This run uses the IHP SG13G2 PDK with a modified .lib file. The gates' delay, capacitance and power values were changed, so the results differ from those of the original IHP SG13G2. The other PDK files (.lef, .gds, wire RC) are unchanged.

==> src/rtl/ps2_pkg.sv <==
// -----------------------------------------------------------------------------
// ps2_pkg
// Shared constants and types for the PS/2 key-event decoder:
//   - special scan-code bytes (extended prefix, break prefix, BAT, ACK)
//   - prefix FSM state encoding
//   - packed key-event layout {ext, brk, code} and helpers to build/test it
// No ports (package).
// -----------------------------------------------------------------------------
package ps2_pkg;

    localparam logic [7:0] PS2_EXT = 8'hE0;
    localparam logic [7:0] PS2_BRK = 8'hF0;
    localparam logic [7:0] PS2_BAT = 8'hAA;
    localparam logic [7:0] PS2_ACK = 8'hFA;

    // Event word: bit 9 = ext, bit 8 = brk, bits 7:0 = scan code
    localparam int EVT_W = 10;

    typedef enum logic [1:0] {
        S_IDLE    = 2'b00,
        S_EXT     = 2'b01,
        S_BRK     = 2'b10,
        S_EXT_BRK = 2'b11
    } estado_t;

    function automatic logic [EVT_W-1:0] empaqueta_evento(
        input logic       ext,
        input logic       brk,
        input logic [7:0] codigo
    );
        return {ext, brk, codigo};
    endfunction

    // True for either prefix byte; a prefix arriving where a code is
    // required is a protocol error.
    function automatic logic es_prefijo(input logic [7:0] b);
        return (b == PS2_EXT) || (b == PS2_BRK);
    endfunction

endpackage

==> src/rtl/ps2_decodificador_eventos_fifo.sv <==
// -----------------------------------------------------------------------------
// fifo_eventos
// Generic synchronous show-ahead FIFO. The head word is driven
// combinationally from storage and reads as zero while empty.
// Ports:
//   clk_i         clock
//   rst_i         asynchronous active-low reset (pointers and count)
//   i_push        write request; ignored when full unless i_pop is also set
//   i_pop         read request; ignored when empty
//   i_dato        write data
//   o_dato        head word (0 when empty)
//   o_vacio       FIFO empty
//   o_cuenta      current occupancy (AW+1 bits)
//   o_cuenta_sig  occupancy after the current edge (for registered flags)
// -----------------------------------------------------------------------------
module fifo_eventos
    import ps2_pkg::*;
#(
    parameter int W    = EVT_W,
    parameter int PROF = 4,
    parameter int AW   = 2
) (
    input  logic          clk_i,
    input  logic          rst_i,
    input  logic          i_push,
    input  logic          i_pop,
    input  logic [W-1:0]  i_dato,
    output logic [W-1:0]  o_dato,
    output logic          o_vacio,
    output logic [AW:0]   o_cuenta,
    output logic [AW:0]   o_cuenta_sig
);

    localparam logic [AW:0] CUENTA_LLENO = (AW+1)'(PROF);

    logic [W-1:0]  r_mem [PROF];
    logic [AW-1:0] r_ptr_wr;
    logic [AW-1:0] r_ptr_rd;
    logic [AW:0]   r_cuenta;

    logic          w_vacio;
    logic          w_lleno;
    logic          w_push_ok;
    logic          w_pop_ok;
    logic [AW:0]   w_cuenta_sig;

    assign w_vacio = (r_cuenta == '0);
    assign w_lleno = (r_cuenta == CUENTA_LLENO);

    // A full FIFO still accepts a write when the head leaves on the same
    // edge; an empty FIFO never pops, so push+pop while empty is a push.
    assign w_push_ok = i_push & (~w_lleno | i_pop);
    assign w_pop_ok  = i_pop & ~w_vacio;

    always_comb begin
        w_cuenta_sig = r_cuenta;
        if (w_push_ok && !w_pop_ok) begin
            w_cuenta_sig = r_cuenta + 1'b1;
        end else if (!w_push_ok && w_pop_ok) begin
            w_cuenta_sig = r_cuenta - 1'b1;
        end
    end

    always_ff @(posedge clk_i or negedge rst_i) begin
        if (!rst_i) begin
            r_ptr_wr <= '0;
            r_ptr_rd <= '0;
            r_cuenta <= '0;
        end else begin
            // Pointers wrap naturally because PROF == 2**AW
            if (w_push_ok) r_ptr_wr <= r_ptr_wr + 1'b1;
            if (w_pop_ok)  r_ptr_rd <= r_ptr_rd + 1'b1;
            r_cuenta <= w_cuenta_sig;
        end
    end

    // Storage carries no reset; the empty gate on o_dato hides stale words.
    always_ff @(posedge clk_i) begin
        if (w_push_ok) begin
            r_mem[r_ptr_wr] <= i_dato;
        end
    end

    assign o_dato       = w_vacio ? '0 : r_mem[r_ptr_rd];
    assign o_vacio      = w_vacio;
    assign o_cuenta     = r_cuenta;
    assign o_cuenta_sig = w_cuenta_sig;

endmodule

==> src/rtl/ps2_decodificador_eventos.sv <==
// -----------------------------------------------------------------------------
// ps2_decodificador_eventos
// Turns the PS/2 receiver's byte stream into key events {ext, brk, code}:
// strips E0/F0 prefixes with a small FSM, drops BAT/ACK bytes, queues events
// in a show-ahead FIFO and throttles the receiver while the FIFO is full.
// Ports:
//   clk_i         system clock
//   rst_i         asynchronous active-low reset
//   rx_listo_i    one-cycle strobe: dato_i holds a new byte
//   dato_i        received byte
//   evt_rd_i      pop the head event
//   clr_err_i     clear sticky error flags (a same-edge set wins)
//   evt_codigo_o  head event scan code (0 when empty)
//   evt_ext_o     head event had an E0 prefix
//   evt_brk_o     head event is a release (F0 prefix)
//   evt_valido_o  FIFO not empty
//   evt_lleno_o   FIFO full
//   rx_en_o       receiver enable, low while full
//   err_proto_o   sticky: illegal prefix sequence
//   err_ovf_o     sticky: event dropped on a full FIFO
// -----------------------------------------------------------------------------
module ps2_decodificador_eventos
    import ps2_pkg::*;
#(
    parameter int PROF_FIFO = 4,
    parameter int AW        = 2
) (
    input  logic       clk_i,
    input  logic       rst_i,
    input  logic       rx_listo_i,
    input  logic [7:0] dato_i,
    input  logic       evt_rd_i,
    input  logic       clr_err_i,
    output logic [7:0] evt_codigo_o,
    output logic       evt_ext_o,
    output logic       evt_brk_o,
    output logic       evt_valido_o,
    output logic       evt_lleno_o,
    output logic       rx_en_o,
    output logic       err_proto_o,
    output logic       err_ovf_o
);

    localparam logic [AW:0] CUENTA_LLENO = (AW+1)'(PROF_FIFO);

    estado_t          r_estado;
    estado_t          w_estado_sig;

    logic             w_push;
    logic [EVT_W-1:0] w_evt;
    logic             w_set_proto;
    logic             w_set_ovf;

    logic [EVT_W-1:0] w_cabeza;
    logic             w_vacio;
    logic             w_lleno;
    logic [AW:0]      w_cuenta;
    logic [AW:0]      w_cuenta_sig;

    logic             r_err_proto;
    logic             r_err_ovf;
    logic             r_rx_en;

    // FSM state register
    always_ff @(posedge clk_i or negedge rst_i) begin
        if (!rst_i) begin
            r_estado <= S_IDLE;
        end else begin
            r_estado <= w_estado_sig;
        end
    end

    // FSM next state: only sampled bytes move the FSM
    always_comb begin
        w_estado_sig = r_estado;
        if (rx_listo_i) begin
            unique case (r_estado)
                S_IDLE: begin
                    if (dato_i == PS2_EXT)      w_estado_sig = S_EXT;
                    else if (dato_i == PS2_BRK) w_estado_sig = S_BRK;
                    else                        w_estado_sig = S_IDLE;
                end
                S_EXT: begin
                    // A repeated E0 is flagged but keeps the extended prefix
                    if (dato_i == PS2_BRK)      w_estado_sig = S_EXT_BRK;
                    else if (dato_i == PS2_EXT) w_estado_sig = S_EXT;
                    else                        w_estado_sig = S_IDLE;
                end
                S_BRK:     w_estado_sig = S_IDLE;
                S_EXT_BRK: w_estado_sig = S_IDLE;
                default:   w_estado_sig = S_IDLE;
            endcase
        end
    end

    // FSM outputs: event push and protocol-error strobe
    always_comb begin
        w_push      = 1'b0;
        w_evt       = '0;
        w_set_proto = 1'b0;
        if (rx_listo_i) begin
            unique case (r_estado)
                S_IDLE: begin
                    if (!es_prefijo(dato_i) && dato_i != PS2_BAT && dato_i != PS2_ACK) begin
                        w_push = 1'b1;
                        w_evt  = empaqueta_evento(1'b0, 1'b0, dato_i);
                    end
                end
                S_EXT: begin
                    if (dato_i == PS2_EXT) begin
                        w_set_proto = 1'b1;
                    end else if (dato_i != PS2_BRK) begin
                        w_push = 1'b1;
                        w_evt  = empaqueta_evento(1'b1, 1'b0, dato_i);
                    end
                end
                S_BRK: begin
                    if (es_prefijo(dato_i)) begin
                        w_set_proto = 1'b1;
                    end else begin
                        w_push = 1'b1;
                        w_evt  = empaqueta_evento(1'b0, 1'b1, dato_i);
                    end
                end
                S_EXT_BRK: begin
                    if (es_prefijo(dato_i)) begin
                        w_set_proto = 1'b1;
                    end else begin
                        w_push = 1'b1;
                        w_evt  = empaqueta_evento(1'b1, 1'b1, dato_i);
                    end
                end
                default: begin
                    w_push = 1'b0;
                end
            endcase
        end
    end

    fifo_eventos #(
        .W    (EVT_W),
        .PROF (PROF_FIFO),
        .AW   (AW)
    ) u_fifo (
        .clk_i        (clk_i),
        .rst_i        (rst_i),
        .i_push       (w_push),
        .i_pop        (evt_rd_i),
        .i_dato       (w_evt),
        .o_dato       (w_cabeza),
        .o_vacio      (w_vacio),
        .o_cuenta     (w_cuenta),
        .o_cuenta_sig (w_cuenta_sig)
    );

    assign w_lleno = (w_cuenta == CUENTA_LLENO);

    // A pop on the same edge makes room, so that case is not an overflow
    assign w_set_ovf = w_push & w_lleno & ~evt_rd_i;

    always_ff @(posedge clk_i or negedge rst_i) begin
        if (!rst_i) begin
            r_err_proto <= 1'b0;
            r_err_ovf   <= 1'b0;
            r_rx_en     <= 1'b1;
        end else begin
            if (w_set_proto)    r_err_proto <= 1'b1;
            else if (clr_err_i) r_err_proto <= 1'b0;

            if (w_set_ovf)      r_err_ovf <= 1'b1;
            else if (clr_err_i) r_err_ovf <= 1'b0;

            // Registered from the next count so it drops together with full
            r_rx_en <= (w_cuenta_sig != CUENTA_LLENO);
        end
    end

    assign evt_ext_o    = w_cabeza[9];
    assign evt_brk_o    = w_cabeza[8];
    assign evt_codigo_o = w_cabeza[7:0];
    assign evt_valido_o = ~w_vacio;
    assign evt_lleno_o  = w_lleno;
    assign rx_en_o      = r_rx_en;
    assign err_proto_o  = r_err_proto;
    assign err_ovf_o    = r_err_ovf;

endmodule

==> config.mk <==
export PLATFORM = ihp-sg13g2
export DESIGN_NAME = ps2_decodificador_eventos
export DESIGN_NICKNAME = d
export VERILOG_FILES = /design/src/rtl/ps2_pkg.sv /design/src/rtl/ps2_decodificador_eventos_fifo.sv /design/src/rtl/ps2_decodificador_eventos.sv
export SDC_FILE = /design/constraint.sdc
export NUM_CORES = 1
export LEC_CHECK = 0
export ABC_AREA = 1
export BUFFER_PORTS_ARGS = -buffer_cell sg13g2_buf_2
export CAP_MARGIN = 0
export CORE_MARGIN = 24
export CORE_UTILIZATION = 59
export DETAILED_ROUTE_END_ITERATION = 10
export GPL_ROUTABILITY_DRIVEN = 0
export HOLD_SLACK_MARGIN = 0.05
export LIB_FILES = /design/modified/sg13g2_stdcell_typ_1p20V_25C.lib
export PLACE_DENSITY_LB_ADDON = 0.2
export SKIP_CTS_REPAIR_TIMING = 1
export SLEW_MARGIN = 20
export SYNTH_ARGS = -nofsm -noshare
export SYNTH_HDL_FRONTEND = slang
export SYNTH_SLANG_ARGS = --single-unit
==> constraint.sdc <==
create_clock -name clk_i -period 1 [get_ports clk_i]
set_clock_uncertainty 0.2 [all_clocks]
set_input_delay 0.05 -clock clk_i [delete_from_list [all_inputs] [get_ports clk_i]]
set_output_delay 0.05 -clock clk_i [all_outputs]
set_load 0.01 [all_outputs]
==> ihp-sg13g2_excerpts/config.mk <==
# From ihp-sg13g2/config.mk (excerpt)
# The design's config.mk overrides what is set with ?=.
export DONT_USE_CELLS += \
sg13g2_lgcp_1 \
sg13g2_sighold \
sg13g2_slgcp_1 \
sg13g2_dfrbp_2
export MIN_ROUTING_LAYER    ?= Metal2
export MAX_ROUTING_LAYER    ?= Metal5
==> ihp-sg13g2_excerpts/tech.lef <==
# From ihp-sg13g2/lef/sg13g2_tech.lef (excerpt)
LAYER Metal2
  TYPE ROUTING ;
  DIRECTION VERTICAL ;
  PITCH 0.48 ;
  WIDTH 0.20 ;
END Metal2
LAYER Metal3
  TYPE ROUTING ;
  DIRECTION HORIZONTAL ;
  PITCH 0.42 ;
  WIDTH 0.20 ;
END Metal3
LAYER Metal4
  TYPE ROUTING ;
  DIRECTION VERTICAL ;
  PITCH 0.48 ;
  WIDTH 0.20 ;
END Metal4
LAYER Metal5
  TYPE ROUTING ;
  DIRECTION HORIZONTAL ;
  PITCH 0.42 ;
  WIDTH 0.20 ;
END Metal5
# From ihp-sg13g2/lef/sg13g2_stdcell.lef (excerpt)
SITE CoreSite
  CLASS CORE ;
  SIZE 0.48 BY 3.78 ;
END CoreSite
==> ihp-sg13g2_excerpts/setRC.tcl <==
# From ihp-sg13g2/setRC.tcl (excerpt)
# kohm/um and pF/um, for estimates until the routed wires are extracted.
set_layer_rc -layer Metal2 -resistance 2.53519E-03 -capacitance 1.69121E-04
set_layer_rc -layer Metal3 -resistance 1.54329E-03 -capacitance 1.82832E-04
set_layer_rc -layer Metal4 -resistance 6.31424E-04 -capacitance 1.66454E-04
set_layer_rc -layer Metal5 -resistance 6.84051E-04 -capacitance 8.57431E-05
set_wire_rc -signal -resistance 2.07259E-03 -capacitance 1.73072E-04
set_wire_rc -clock -resistance 2.48603E-03 -capacitance 1.44812E-04
==> ihp-sg13g2_excerpts/modified/cells.lib <==
/* Modified .lib (not the original IHP SG13G2 values) */
/* Excerpt of the modified library that the flow read. It holds, for a selection of cell families,
   the type with the most instances after synthesis of run 1. It also covers part of the worst setup
   path after synthesis of run 1. Delay tables are given for some arcs of that path, cut to the rows
   and columns near its slews and loads. Where several tables fit an arc's edges, the slowest sets
   its delay; tables that set no delay on this path are left out. Further tables are examples, with
   their first few index points only. Other cells, attributes and tables are omitted. */
/* /design/modified/sg13g2_stdcell_typ_1p20V_25C.lib (modified) */
library (sg13g2_stdcell_typ_1p20V_25C) {
  delay_model : table_lookup;
  capacitive_load_unit (1,pf);
  leakage_power_unit : "1pW";
  time_unit : "1ns";
  voltage_unit : "1V";
  nom_voltage : 1.2;
  power_lut_template (POWER_7x7ds1) {
    variable_1 : input_transition_time;
    variable_2 : total_output_net_capacitance;
  }
  lu_table_template (TIMING_DELAY_7x7ds1) {
    variable_1 : input_net_transition;
    variable_2 : total_output_net_capacitance;
  }
  power_lut_template (passive_POWER_7x1ds1) {
    variable_1 : input_transition_time;
  }
  cell (sg13g2_a21oi_1) {
    area : 9.072;
    cell_leakage_power : 56.0937;
    pin (Y) {
      direction : "output";
      function : "!((A1*A2)+B1)";
      timing () {
        related_pin : "A1";
        timing_sense : negative_unate;
        timing_type : combinational;
        cell_rise (TIMING_DELAY_7x7ds1) {
          index_1 ("0.0186, 0.0966, 0.174");
          index_2 ("0.001, 0.0234");
          values ( \
            "0.0384664, 0.146536", \
            "0.0595712, 0.173153", \
            "0.071124, 0.195531" \
          );
        }
      }
    }
    pin (A1) {
      direction : "input";
      capacitance : 0.00250155;
    }
    pin (A2) {
      direction : "input";
      capacitance : 0.00253108;
    }
    pin (B1) {
      direction : "input";
      capacitance : 0.00238898;
    }
  }
  cell (sg13g2_and2_1) {
    area : 9.072;
    cell_leakage_power : 90.8226;
    pin (X) {
      direction : "output";
      function : "(A*B)";
      timing () {
        related_pin : "A";
        timing_sense : positive_unate;
        timing_type : combinational;
        cell_rise (TIMING_DELAY_7x7ds1) {
          index_1 ("0.0186, 0.0966, 0.174");
          index_2 ("0.001, 0.0234");
          values ( \
            "0.0689494, 0.140485", \
            "0.102427, 0.174975", \
            "0.124395, 0.197803" \
          );
        }
      }
    }
    pin (A) {
      direction : "input";
      capacitance : 0.00170352;
    }
    pin (B) {
      direction : "input";
      capacitance : 0.0016992;
    }
  }
  cell (sg13g2_buf_1) {
    area : 7.2576;
    cell_leakage_power : 62.8807;
    pin (X) {
      direction : "output";
      function : "A";
    }
    pin (A) {
      direction : "input";
      capacitance : 0.00215022;
    }
  }
  cell (sg13g2_buf_8) {
    area : 23.5872;
    pin (X) {
      direction : "output";
      function : "A";
      timing () {
        related_pin : "A";
        timing_sense : positive_unate;
        timing_type : combinational;
        cell_rise (TIMING_DELAY_7x7ds1) {
          index_1 ("0.0186, 0.0966");
          index_2 ("0.001, 0.1872");
          values ( \
            "0.0474898, 0.109404", \
            "0.0796267, 0.142541" \
          );
        }
      }
    }
    pin (A) {
      direction : "input";
      capacitance : 0.00813749;
    }
  }
  cell (sg13g2_dfrbpq_1) {
    area : 48.9888;
    cell_leakage_power : 219.522;
    pin (Q) {
      direction : "output";
      function : "IQ";
      timing () {
        related_pin : "CLK";
        timing_sense : non_unate;
        timing_type : rising_edge;
        cell_rise (TIMING_DELAY_7x7ds1) {
          index_1 ("0.0186, 0.0966");
          index_2 ("0.001, 0.0234");
          values ( \
            "0.137555, 0.194969", \
            "0.170617, 0.228538" \
          );
        }
      }
    }
    pin (CLK) {
      direction : "input";
      capacitance : 0.00279738;
      internal_power () {
        rise_power (passive_POWER_7x1ds1) {
          index_1 ("0.0186, 0.0966");
          values ( \
            "0.00740136, 0.00714254" \
          );
        }
      }
    }
    pin (D) {
      direction : "input";
      capacitance : 0.00143382;
    }
    pin (RESET_B) {
      direction : "input";
      capacitance : 0.00513753;
    }
    ff (IQ,IQN) {
      clear : "RESET_B'";
      clocked_on : "CLK";
      next_state : "D";
    }
  }
  cell (sg13g2_inv_1) {
    area : 5.4432;
    cell_leakage_power : 49.7725;
    pin (Y) {
      direction : "output";
      function : "!(A)";
      timing () {
        related_pin : "A";
        timing_sense : negative_unate;
        timing_type : combinational;
        cell_rise (TIMING_DELAY_7x7ds1) {
          index_1 ("0.0186, 0.0966");
          index_2 ("0.001, 0.0234, 0.039");
          values ( \
            "0.013984, 0.0577299, 0.0871332", \
            "0.0270867, 0.0866177, 0.117193" \
          );
        }
      }
      internal_power () {
        related_pin : "A";
        rise_power (POWER_7x7ds1) {
          index_1 ("0.0186, 0.0966, 0.174");
          index_2 ("0.001, 0.0234, 0.039");
          values ( \
            "0.00107804, 0.0013863, 0.00138206", \
            "0.00107772, 0.0012147, 0.00126913", \
            "0.00120799, 0.00117516, 0.00120804" \
          );
        }
      }
    }
    pin (A) {
      direction : "input";
      capacitance : 0.00240866;
    }
  }
  cell (sg13g2_mux2_1) {
    area : 18.144;
    cell_leakage_power : 113.316;
    pin (X) {
      direction : "output";
      function : "(!S*A0)+(S*A1)";
      timing () {
        related_pin : "S";
        timing_sense : negative_unate;
        timing_type : combinational;
        when : "(A0 * !A1)";
        cell_fall (TIMING_DELAY_7x7ds1) {
          index_1 ("0.0186, 0.0966");
          index_2 ("0.001, 0.0234, 0.039");
          values ( \
            "0.0817781, 0.120764, 0.142078", \
            "0.101475, 0.140418, 0.161805" \
          );
        }
      }
    }
    pin (A0) {
      direction : "input";
      capacitance : 0.00239127;
    }
    pin (A1) {
      direction : "input";
      capacitance : 0.00248076;
    }
    pin (S) {
      direction : "input";
      capacitance : 0.00434327;
    }
  }
  cell (sg13g2_nand2_1) {
    area : 7.2576;
    cell_leakage_power : 43.8726;
    pin (Y) {
      direction : "output";
      function : "!(A*B)";
      timing () {
        related_pin : "B";
        timing_sense : negative_unate;
        timing_type : combinational;
        cell_rise (TIMING_DELAY_7x7ds1) {
          index_1 ("0.0186, 0.0966, 0.174");
          index_2 ("0.001, 0.0234");
          values ( \
            "0.0219777, 0.0748967", \
            "0.0433564, 0.110783", \
            "0.0547285, 0.139523" \
          );
        }
      }
    }
    pin (A) {
      direction : "input";
      capacitance : 0.00193357;
    }
    pin (B) {
      direction : "input";
      capacitance : 0.00199534;
    }
  }
  cell (sg13g2_nor2_1) {
    area : 7.2576;
    cell_leakage_power : 70.485;
    pin (Y) {
      direction : "output";
      function : "!(A+B)";
      internal_power () {
        related_pin : "B";
        rise_power (POWER_7x7ds1) {
          index_1 ("0.0186, 0.0966, 0.174");
          index_2 ("0.001, 0.0234, 0.039");
          values ( \
            "0.00163174, 0.00193694, 0.00193878", \
            "0.00157081, 0.00175191, 0.00177786", \
            "0.00168337, 0.00173576, 0.00174966" \
          );
        }
      }
    }
    pin (A) {
      direction : "input";
      capacitance : 0.0026758;
    }
    pin (B) {
      direction : "input";
      capacitance : 0.00256877;
    }
  }
  cell (sg13g2_nor3_1) {
    area : 9.072;
    pin (Y) {
      direction : "output";
      function : "!(A+B+C)";
      timing () {
        related_pin : "C";
        timing_sense : negative_unate;
        timing_type : combinational;
        cell_fall (TIMING_DELAY_7x7ds1) {
          index_1 ("0.0186, 0.0966, 0.174");
          index_2 ("0.001, 0.0234");
          values ( \
            "0.0131253, 0.0403189", \
            "0.0260829, 0.0656937", \
            "0.0328957, 0.0845829" \
          );
        }
      }
    }
    pin (A) {
      direction : "input";
      capacitance : 0.00264966;
    }
    pin (B) {
      direction : "input";
      capacitance : 0.00265959;
    }
    pin (C) {
      direction : "input";
      capacitance : 0.00255091;
    }
  }
  cell (sg13g2_nor3_2) {
    area : 16.3296;
    pin (Y) {
      direction : "output";
      function : "!(A+B+C)";
      timing () {
        related_pin : "B";
        timing_sense : negative_unate;
        timing_type : combinational;
        cell_rise (TIMING_DELAY_7x7ds1) {
          index_1 ("0.0186, 0.0966, 0.174");
          index_2 ("0.001, 0.0468");
          values ( \
            "0.0355836, 0.148167", \
            "0.049084, 0.164168", \
            "0.0570928, 0.178571" \
          );
        }
      }
    }
    pin (A) {
      direction : "input";
      capacitance : 0.00506853;
    }
    pin (B) {
      direction : "input";
      capacitance : 0.00506158;
    }
    pin (C) {
      direction : "input";
      capacitance : 0.00490323;
    }
  }
  cell (sg13g2_o21ai_1) {
    area : 9.072;
    cell_leakage_power : 101.312;
    pin (Y) {
      direction : "output";
      function : "!((A1+A2)*B1)";
      timing () {
        related_pin : "A1";
        timing_sense : negative_unate;
        timing_type : combinational;
        cell_rise (TIMING_DELAY_7x7ds1) {
          index_1 ("0.0186, 0.0966");
          index_2 ("0.001, 0.0234");
          values ( \
            "0.0421101, 0.140885", \
            "0.0600694, 0.1613" \
          );
        }
      }
    }
    pin (A1) {
      direction : "input";
      capacitance : 0.00296696;
    }
    pin (A2) {
      direction : "input";
      capacitance : 0.00293973;
    }
    pin (B1) {
      direction : "input";
      capacitance : 0.00282447;
    }
  }
  cell (sg13g2_tiehi) {
    area : 7.2576;
    cell_leakage_power : 51.6788;
    pin (L_HI) {
      direction : "output";
      function : "1";
    }
  }
  cell (sg13g2_xnor2_1) {
    area : 14.5152;
    cell_leakage_power : 179.186;
    pin (Y) {
      direction : "output";
      function : "!(A^B)";
      timing () {
        related_pin : "A";
        timing_sense : non_unate;
        timing_type : combinational;
        cell_rise (TIMING_DELAY_7x7ds1) {
          index_1 ("0.0186, 0.0966");
          index_2 ("0.001, 0.0234, 0.039");
          values ( \
            "0.0538521, 0.184551, 0.273584", \
            "0.0811184, 0.216397, 0.30579" \
          );
        }
      }
    }
    pin (A) {
      direction : "input";
      capacitance : 0.00449743;
    }
    pin (B) {
      direction : "input";
      capacitance : 0.00407065;
    }
  }
}
The following results are with the modified .lib, not the original.
; Use of the excerpt's cells after synthesis of run 1
[synth_cell_usage]
columns = cell_type, count, total_area_um2
row1 = nor2_1, 70, 508.0
row2 = inv_1, 56, 304.8
row3 = dfrbpq_1, 52, 2547.4
row4 = nand2_1, 40, 290.3
row5 = o21ai_1, 29, 263.1
row6 = a21oi_1, 25, 226.8
row7 = nor3_1, 14, 127.0
row8 = mux2_1, 8, 145.2
row9 = buf_1, 6, 43.5
row10 = buf_8, 3, 70.8
row11 = nor3_2, 2, 32.7
row12 = xnor2_1, 1, 14.5
row13 = and2_1, 1, 9.1
row14 = tiehi, 1, 7.3
row15 = types not in the excerpt (10), 31, 326.3
row16 = all cells, 339, 4916.7

; Worst setup path after synthesis of run 1, arc by arc
; Ideal clock, no wire load.
[synth_launch]
path_type = flip-flop to flip-flop
launch_clk_at_ns = 0.0000
[synth_path_arcs]
columns = cell_type, pins, edge_in_out, input_slew_ns, fanout, load_pF, arc_delay_ns, t_out_ns
row1 = dfrbpq_1, CLK -> Q, rise -> rise, 0.0000, 4, 0.0103, 0.1534, 0.1534
row2 = nor2_1, B -> Y, rise -> fall, 0.0465, 3, 0.0071, 0.0253, 0.1787
row3 = nand2_1, B -> Y, fall -> rise, 0.0189, 1, 0.0026, 0.0259, 0.2046
row4 = nor3_1, C -> Y, rise -> fall, 0.0200, 4, 0.0127, 0.0277, 0.2323
row5 = nor3_2, B -> Y, fall -> rise, 0.0291, 5, 0.0149, 0.0716, 0.3039
row6 = nand2b_2, B -> Y, rise -> fall, 0.0721, 2, 0.0096, 0.0528, 0.3567
row7 = nor2_2, B -> Y, fall -> rise, 0.0417, 7, 0.0241, 0.0612, 0.4180
row8 = buf_8, A -> X, rise -> rise, 0.0647, 10, 0.0329, 0.0772, 0.4951
row9 = mux2_1, S -> X, rise -> fall, 0.0270, 1, 0.0014, 0.0847, 0.5798
[synth_capture]
arrival_ns = 0.5798
required_ns = 0.6970
setup_slack_ns = 0.1172

The following results are with the modified .lib, not the original.
==> results of run 1 <==
## synthesized netlist by cell type (all sizes together)
cell | instances | area (um^2)
nand2 | 45 | 345
buf | 12 | 147
a21oi | 25 | 227
and2 | 1 | 9.07
a22oi | 9 | 97.6
o21ai | 29 | 263
mux2 | 8 | 145
nand3 | 1 | 9.07
xnor2 | 1 | 14.5
nand2b | 1 | 14.5
dfrbpq | 52 | 2550
tiehi | 1 | 7.26
nor2 | 76 | 573
nor4 | 1 | 10.9
nor3 | 16 | 160
inv | 58 | 319
nor2b | 3 | 27.2
## state kept, by name (all words and copies together) (netlist names)
signal,flops
err_proto_o,1
err_ovf_o,1
rx_en_o,1
u_fifo.r_mem,40
u_fifo.r_ptr_rd,2
r_estado,2
u_fifo.r_ptr_wr,2
u_fifo.o_cuenta,3
## worst paths after layout
| check | slack [ps] | endpoint | cells after the start | startpoint |
|---|---|---|---|---|
| worst max register to register | 50 | u_fifo.r_mem[3][3] | 10 | r_estado[0] |
| worst min-delay path | -190 | r_estado[1] | 2 | rx_listo_i |
| worst max-delay path | 20 | evt_ext_o | 6 | u_fifo.r_ptr_rd[0] |
| worst min register to register | 40 | u_fifo.r_mem[0][8] | 2 | u_fifo.r_mem[0][8] |
| min in group asynchronous | 160 | r_estado[1] | 2 | rst_i |
| max in group asynchronous | 230 | u_fifo.r_ptr_wr[1] | 3 | rst_i |
## where the power goes
group | internal, mW | total (mW) | switching (mW)
Sequential | 2.71 | 2.95 | 0.238
Combinational | 1.18 | 2.57 | 1.39
Clock | 0.380 | 0.817 | 0.437
Total | 4.27 | 6.34 | 2.06
## routing by layer
layer / vias up / wire [um] / global-route usage [%]
Metal5: - / 0 / 0
Metal4: 0 / 410 / 0
Metal3: 71 / 3360 / 8.71
Metal2: 999 / 4990 / 16.0
Metal1: 1287 / - / -
## cell type report
type,count,area (um^2),area share [%]
inverter,58,332,5.45
tie,40,290,4.76
clock buffer,13,167,2.74
timing repair buffer,69,809,13.3
multi-input combinational,216,1940,31.9
sequential,52,2550,41.9
## cells by family (layout without fill, tap and decap cells)
logic type,count (synthesis),in the layout,synth area share (%)
AOI/OAI and AO/OA,63,63,11.9
xor gates and xnor gates,1,1,0.295
buffers and inverters,70,140,9.48
DFF,52,52,51.8
muxes,8,8,2.95
other,1,40,0.148
and+or+nand+nor,144,144,23.4
## worst max-delay path, cell delays in order, from the launching register on
cell and delay (ps):
dfrbpq_2 190, buf_8 80, buf_1 60, mux2_1 90, a21oi_2 50, nor2_1 20, buf_2 60
## placed cells by master (no fill, tap or decap), types with 2 or more instances in the layout
cell type,instances
buf_2,34
a22oi_1,9
nor3_2,4
nand2_1,36
tiehi,40
buf_8,6
nor3_1,12
inv_2,3
buf_4,14
nor2b_1,3
mux2_1,8
buf_1,18
inv_1,53
dlygate4sd3_1,9
inv_4,2
nand2_2,9
dfrbpq_2,3
a21oi_1,23
nor2_1,68
o21ai_1,29
dfrbpq_1,49
a21oi_2,2
nor2_2,8
## per-stage QoR
step / instance area, um^2 / TNS (ps) / setup slack, ps / util (%) / std cells
floorplan: 5200 / 0 / 117 / - / 378
global placement: 5480 / 0 / 26.9 / 69.1 / 414
detailed placement: 5480 / 0 / 2.90 / 69.1 / 414
CTS: 5650 / -1170 / -142 / 71.2 / 427
global route: 6090 / -131 / -35.2 / 76.9 / 448
finish: 6090 / 0 / 16.1 / 76.9 / 448
==> run_results.csv, run 1 <==
group,metric,value,unit
clock_tree,tritoncts.num_buffers,9,
timing,fmax,1020,MHz
timing,holdWs,-188,ps
synthesis,syn-cell-area,4920,um^2
detailed_routing,dr.pass1.iters,6,
grt,grt_overflow_total,0,
grt,grt_pass1_wl,13200,um
power,leakage,113,nW
run_status,outcome,"complete, but fails checks",
timing,drv_fanout,0,
run_status,violations,"negative hold slack",
synthesis,ys_ff_latch,52,
setup_path,path_max_fanout,8,
detailed_routing,wl_per_cell,19.6,um
place,port_buffers,27,
final_layout,drive_above_1_share,19.4,%
detailed_routing,routed-via-count,2357,
timing,hold_viol_final,32,
timing,worst_pin_slew,164,ps
floorplan,core_area,7930,um^2
setup_path,worst_setup_path_end_kind,"output port",
floorplan,die_h,139,um
timing,grt_setup_unrepaired,"yes",
synthesis,avgSynthCellArea,14.5,um^2
grt,grt_pass1_vias,2163,
setup_path,crit_path_start_kind,"register",
timing,fin_crit,984,ps
clock_tree,cts_tree,"built",
clock_tree,clkSinkCount,52,
detailed_routing,drcViolationCount,0,
timing,maxSlewViolCount,0,
final_layout,fin_nets,459,
detailed_routing,routed_wl,8770,um
timing,relSlewSlack,93.4,%
timing,finalCritPeriodShare,98.4,%
clock_tree,cts.clk_slew.worst_paths,40,ps
detailed_routing,ant_nets,0,
clock_tree,cts_buffer_depth,2,
power,power,6.34,mW
floorplan,dieArea,19400,um^2
timing,setup_viol,0,
grt,track_usage,5.96,%
floorplan,die_w,139,um
floorplan,tapCellCount,0,
synthesis,syn_inst,339,
grt,antenna_found_initial,0,
synthesis,ys_types,24,
detailed_routing,drtIter0Drc,155,
setup_path,cp.required,750,ps
setup_path,critPathArrivalTime,730,ps
floorplan,ios,28,
final_layout,fill_cells,342,
clock_tree,insertion_delay,190,ps
synthesis,yosys_warnings,1,
hold_path,hold_class,"input port to register",
clock_tree,root_buffer,"buf_4",
floorplan,rows,23,
synthesis,synth_seq_area_share,51.8,%
setup_path,path_class,"register to output port",
detailed_routing,viasPerCell,5.26,
place,dp_hpwl,6570,um
final_layout,area_growth_syn_to_layout,23.9,%
power,ir_drop,0.00681,V
clock_tree,htree_levels,3,
final_layout,diodes,0,
grt,grt_max_degree,9,
flow_run,cap_violations,0,
power,powerDensity,1040,nW/um^2
floorplan,initial_utilization,62.0,%
Power figures use the tool's default switching activity.
==> run 2: changes to the inputs <==
--- a/config.mk
+++ b/config.mk
@@ -15,6 +15,7 @@
 export HOLD_SLACK_MARGIN = 0.05
 export LIB_FILES = /design/modified/sg13g2_stdcell_typ_1p20V_25C.lib
 export PLACE_DENSITY_LB_ADDON = 0.2
+export SETUP_SLACK_MARGIN = 0.3
 export SKIP_CTS_REPAIR_TIMING = 1
 export SLEW_MARGIN = 20
 export SYNTH_ARGS = -nofsm -noshare
The following results are with the modified .lib, not the original.
==> run 2 against run 1 <==
  * The run still ends with negative hold slack unresolved
  * Critical endpoint is now evt_codigo_o[6]
  * Power fell by 0.69%
  * Design area is 0.12% higher
  * Critical path type unchanged
  * Via count rose by 1.3%
  * Largest cell class unchanged
  * Highest routed layer unchanged
==> run_results.csv, run 2 (synthesized netlist as in run 1, its figures left out) <==
group,metric,value,unit
grt,track_usage,5.91,%
grt,antenna_found_initial,0,
final_layout,fill_cells,357,
detailed_routing,ant_nets,0,
hold_path,hold_class,"input port to register",
clock_tree,cts.clk_slew.worst_paths,40,ps
place,dp_hpwl,6430,um
detailed_routing,wl_per_cell,19.5,um
flow_run,cap_violations,0,
power,powerDensity,1030,nW/um^2
timing,worst_pin_slew,163,ps
power,power,6.29,mW
clock_tree,clkSinkCount,52,
setup_path,crit_path_start_kind,"register",
detailed_routing,wl_metal2,4460,um
clock_tree,htree_levels,3,
detailed_routing,routed-wl-metal3,3780,um
clock_tree,tritoncts.num_buffers,9,
setup_path,critPathArrivalTime,740,ps
floorplan,ios,28,
grt,grt_pass1_wl,13100,um
final_layout,largest_reg_flops,40,
grt,grt_max_degree,9,
timing,relSlewSlack,93.5,%
grt,grt_overflow_total,0,
final_layout,area_growth_syn_to_layout,24.1,%
run_status,outcome,"complete, but fails checks",
place,port_buffers,27,
floorplan,initial_utilization,62.0,%
power,leakage,110,nW
final_layout,largest-register,"u_fifo.r_mem",
floorplan,core_area,7930,um^2
final_layout,fin_nets,457,
final_layout,layout_common_cells,"60 x nor2_1, 49 x inv_1, 49 x dfrbpq_1, 40 x tiehi, 39 x buf_2",
final_layout,drive_above_1_share,24.7,%
detailed_routing,viasPerCell,5.32,
floorplan,dieArea,19400,um^2
detailed_routing,dr.pass1.iters,4,
clock_tree,root_buffer,"buf_4",
power,ir_drop,0.00904,V
timing,grt_setup_unrepaired,"yes",
grt,grt_pass1_vias,2283,
final_layout,diodes,0,
detailed_routing,routed-via-count,2388,
floorplan,rows,23,
setup_path,cp.required,750,ps
clock_tree,cts_buffer_depth,2,
timing,holdWs,-203,ps
run_status,violations,"negative hold slack",
timing,fin_crit,991,ps
detailed_routing,drtIter0Drc,125,
timing,setup_viol,0,
final_layout,post-route-util,77.0,%
detailed_routing,routed-wl-metal4,492,um
timing,maxSlewViolCount,0,
floorplan,die_h,139,um
detailed_routing,drcViolationCount,0,
setup_path,worst_setup_path_end_kind,"output port",
floorplan,die_w,139,um
timing,setup_tns,0,ps
timing,fmax,1010,MHz
setup_path,path_max_fanout,8,
clock_tree,cts_tree,"built",
setup_path,path_class,"register to output port",
detailed_routing,routed_wl,8740,um
clock_tree,insertion_delay,190,ps
final_layout,final_common_cell,"nor2_1",
floorplan,tapCellCount,0,
timing,drv_fanout,0,
timing,hold_viol_final,47,
timing,finalCritPeriodShare,99.1,%
[run 2: report_power, final]
group,switching [mW],internal (mW),total [mW]
Clock,0.457,0.412,0.869
Sequential,0.256,2.71,2.97
Combinational,1.36,1.10,2.46
[run 2: metal layers]
metal	share of wire, %	track usage [%]
Metal5	0	0
Metal4	5.6	0
Metal3	43	9.81
Metal2	51	14.3
[run 2: final timing paths]
kind / start / endpoint / slack [ps] / cells past startpoint
worst max-delay path: u_fifo.r_ptr_rd[0] / evt_codigo_o[6] / 9 / 6
worst min-delay path: rx_listo_i / r_estado[1] / -200 / 2
worst max register to register: u_fifo.o_cuenta[0] / u_fifo.r_mem[1][0] / 20 / 9
worst min register to register: u_fifo.r_mem[3][1] / u_fifo.r_mem[3][1] / 40 / 2
max in group asynchronous: rst_i / u_fifo.r_ptr_wr[1] / 160 / 3
min in group asynchronous: rst_i / u_fifo.r_ptr_rd[1] / 240 / 2
[run 2: through the flow]
step | std cells | setup slack [ps] | area [um^2]
after floorplan | 378 | 130 | 5350
after global placement | 415 | 55.4 | 5580
after detailed placement | 415 | 22.8 | 5580
after CTS | 431 | -125 | 5770
after global routing | 449 | -57.7 | 6100
final | 449 | 8.97 | 6100
[run 2: cell type report]
class	count	area, um^2	share of cell area [%]
timing repair buffer	67	726	11.9
clock buffer	16	189	3.09
sequential	52	2550	41.8
tie	40	290	4.76
multi-input combinational	216	2010	32.9
inverter	58	336	5.50
[run 2: worst max-delay path: stages, from the launching register on]
cell and delay, ps:
dfrbpq_2 210, inv_4 40, buf_8 60, o21ai_1 80, a22oi_1 60, nor2_1 30
buf_2 70
==> run 3: changes to the inputs <==
--- a/config.mk
+++ b/config.mk
@@ -7,9 +7,8 @@
 export LEC_CHECK = 0
 export ABC_AREA = 1
 export BUFFER_PORTS_ARGS = -buffer_cell sg13g2_buf_2
-export CAP_MARGIN = 0
 export CORE_MARGIN = 24
-export CORE_UTILIZATION = 59
+export CORE_UTILIZATION = 60
 export DETAILED_ROUTE_END_ITERATION = 10
 export GPL_ROUTABILITY_DRIVEN = 0
 export HOLD_SLACK_MARGIN = 0.05
==> constraint.sdc (replaced) <==
create_clock -name clk_i -period 1.23 [get_ports clk_i]
set_clock_uncertainty 0.2 [all_clocks]
set_input_delay 0.246 -clock clk_i [delete_from_list [all_inputs] [get_ports clk_i]]
set_output_delay 0.246 -clock clk_i [all_outputs]
set_load 0.01 [all_outputs]
The following results are with the modified .lib, not the original.
==> run 3 against run 2 <==
  * The run now ends clean
  * Via count down 0.34%
  * Routed wire length up 4.4%
  * Global-route usage up 0.20 points
  * Largest cell class unchanged
  * Design area up 0.30%
  * Clock power down 24%
==> run_results.csv, run 3 (synthesized netlist as in run 1, its figures left out) <==
group,metric,value,unit
power,internal_power,3.48,mW
power,ir_drop,0.00682,V
timing,fin_crit,1180,ps
clock_tree,htree_levels,3,
detailed_routing,ant_nets,0,
clock_tree,clkSinkCount,52,
detailed_routing,routed_wl,9120,um
final_layout,fin_nets,456,
timing,grt_setup_unrepaired,"yes",
power,switching_share,33.0,%
floorplan,die_w,139,um
final_layout,drive_above_1_share,22.9,%
floorplan,tapCellCount,0,
floorplan,ios,28,
detailed_routing,drcViolationCount,0,
grt,grt_pass1_wl,13500,um
detailed_routing,drtIter0Drc,139,
clock_tree,cts_tree,"built",
hold_path,hold_class,"register to register",
timing,holdWs,32.8,ps
setup_path,path_cells,"inv_4, buf_8, o21ai_1, a22oi_1, nor2_1, buf_2",
timing,drv_fanout,0,
grt,antenna_found_initial,0,
timing,worst_pin_slew,203,ps
setup_path,critPathArrivalTime,730,ps
detailed_routing,viasPerCell,5.35,
grt,grt_max_degree,9,
timing,finalCritPeriodShare,95.9,%
power,p_seq_share,46.6,%
timing,maxSlewViolCount,0,
setup_path,r2r_slack,230,ps
setup_path,path_max_fanout,8,
place,dp_hpwl,6710,um
grt,grt_overflow_total,0,
setup_path,path_class,"register to output port",
final_layout,largest_reg_flops,40,
run_status,outcome,"finished clean",
final_layout,layout_common_cells,"60 x nor2_1, 51 x inv_1, 49 x dfrbpq_1, 40 x nand2_1, 40 x tiehi",
place,place_area,5500,um^2
power,combPwrFrac,40.7,%
setup_path,max_stage_delay,200,ps
setup_path,critPathSlowestCell,"dfrbpq_2",
place,port_buffers,27,
final_layout,area_growth_syn_to_layout,24.5,%
power,leakage,107,nW
floorplan,initial_utilization,62.7,%
final_layout,fill_cells,340,
final_layout,diodes,0,
power,power,5.19,mW
setup_path,worst_setup_path_end_kind,"output port",
final_layout,final_common_cell,"nor2_1",
setup_path,crit_path_start_kind,"register",
timing,hold_viol_final,0,
clock_tree,cts.clk_slew.worst_paths,40,ps
final_layout,largest-register,"u_fifo.r_mem",
timing,relSlewSlack,91.9,%
clock_tree,tritoncts.num_buffers,9,
final_layout,stdcell_area,6120,um^2
final_layout,post-route-util,78.0,%
setup_path,cp.required,780,ps
power,power.share.clock,12.7,%
clock_tree,insertion_delay,190,ps
power,powerDensity,848,nW/um^2
timing,fmax,848,MHz
floorplan,die_h,139,um
floorplan,rows,23,
power,switchingPower,1.71,mW
flow_run,cap_violations,0,
clock_tree,root_buffer,"buf_4",
clock_tree,cts_buffer_depth,2,
floorplan,dieArea,19200,um^2
grt,track_usage,6.11,%
grt,grt_pass1_vias,2270,
timing,setup_viol,0,
detailed_routing,dr.pass1.iters,4,
floorplan,core_area,7850,um^2
timing,finalWorstSetupSlack,50.7,ps
detailed_routing,wl_per_cell,20.5,um
place,pre_cts_ws,66.2,ps
detailed_routing,routed-via-count,2380,
==> run 3: through the flow <==
step | setup TNS (ps) | std cells
final | 0 | 445
after global routing | -51.0 | 445
after CTS | -357 | 425
after detailed placement | 0 | 412
after global placement | 0 | 412
after floorplan | 0 | 378
==> run 3: routing by layer <==
| metal | routed length (um) | track usage [%] | vias up |
|---|---|---|---|
| Metal1 | - | - | 1278 |
| Metal2 | 4840 | 14.8 | 1035 |
| Metal3 | 3890 | 10.1 | 67 |
| Metal4 | 388 | 0 | 0 |
| Metal5 | 0 | 0 | - |
==> run 3: area by class of cell <==
class / instances / area (um^2) / area share [%]
clock buffers: 13 / 167 / 2.73
inverters: 58 / 339 / 5.54
multi-input cells: 216 / 1980 / 32.4
flip-flops and latches: 52 / 2550 / 41.7
tie cells: 40 / 290 / 4.74
repair buffers: 66 / 786 / 12.8
==> run 3: worst max-delay path, delay by kind of cell (launching register included) <==
family | cells | cell delay [ps]
buffers and inverters | 3 | 180
AOI/OAI and AO/OA | 2 | 140
and+or+nand+nor | 1 | 30
DFF | 1 | 200
==> run 3: path summary, 6_finish.rpt <==
kind | endpoint | from | cells past startpoint
min reg2reg | u_fifo.r_mem[3][2] | u_fifo.r_mem[3][2] | 2
min in group asynchronous | err_ovf_o | rst_i | 2
min | u_fifo.r_mem[3][2] | u_fifo.r_mem[3][2] | 2
max reg2reg | u_fifo.r_mem[1][4] | r_estado[1] | 9
max in group asynchronous | u_fifo.o_cuenta[2] | rst_i | 2
max | evt_codigo_o[5] | u_fifo.r_ptr_rd[0] | 6
==> run 3: power by group through the flow <==
stage                     Sequential (mW)  Clock (mW)  Combinational (mW)
after floorplan                      2.34           0                1.27
after global placement               2.40           0                1.68
after detailed placement             2.42           0                1.74
after CTS                            2.40       0.679                1.76
after global routing                 2.47       0.742                2.39
final                                2.42       0.659                2.11
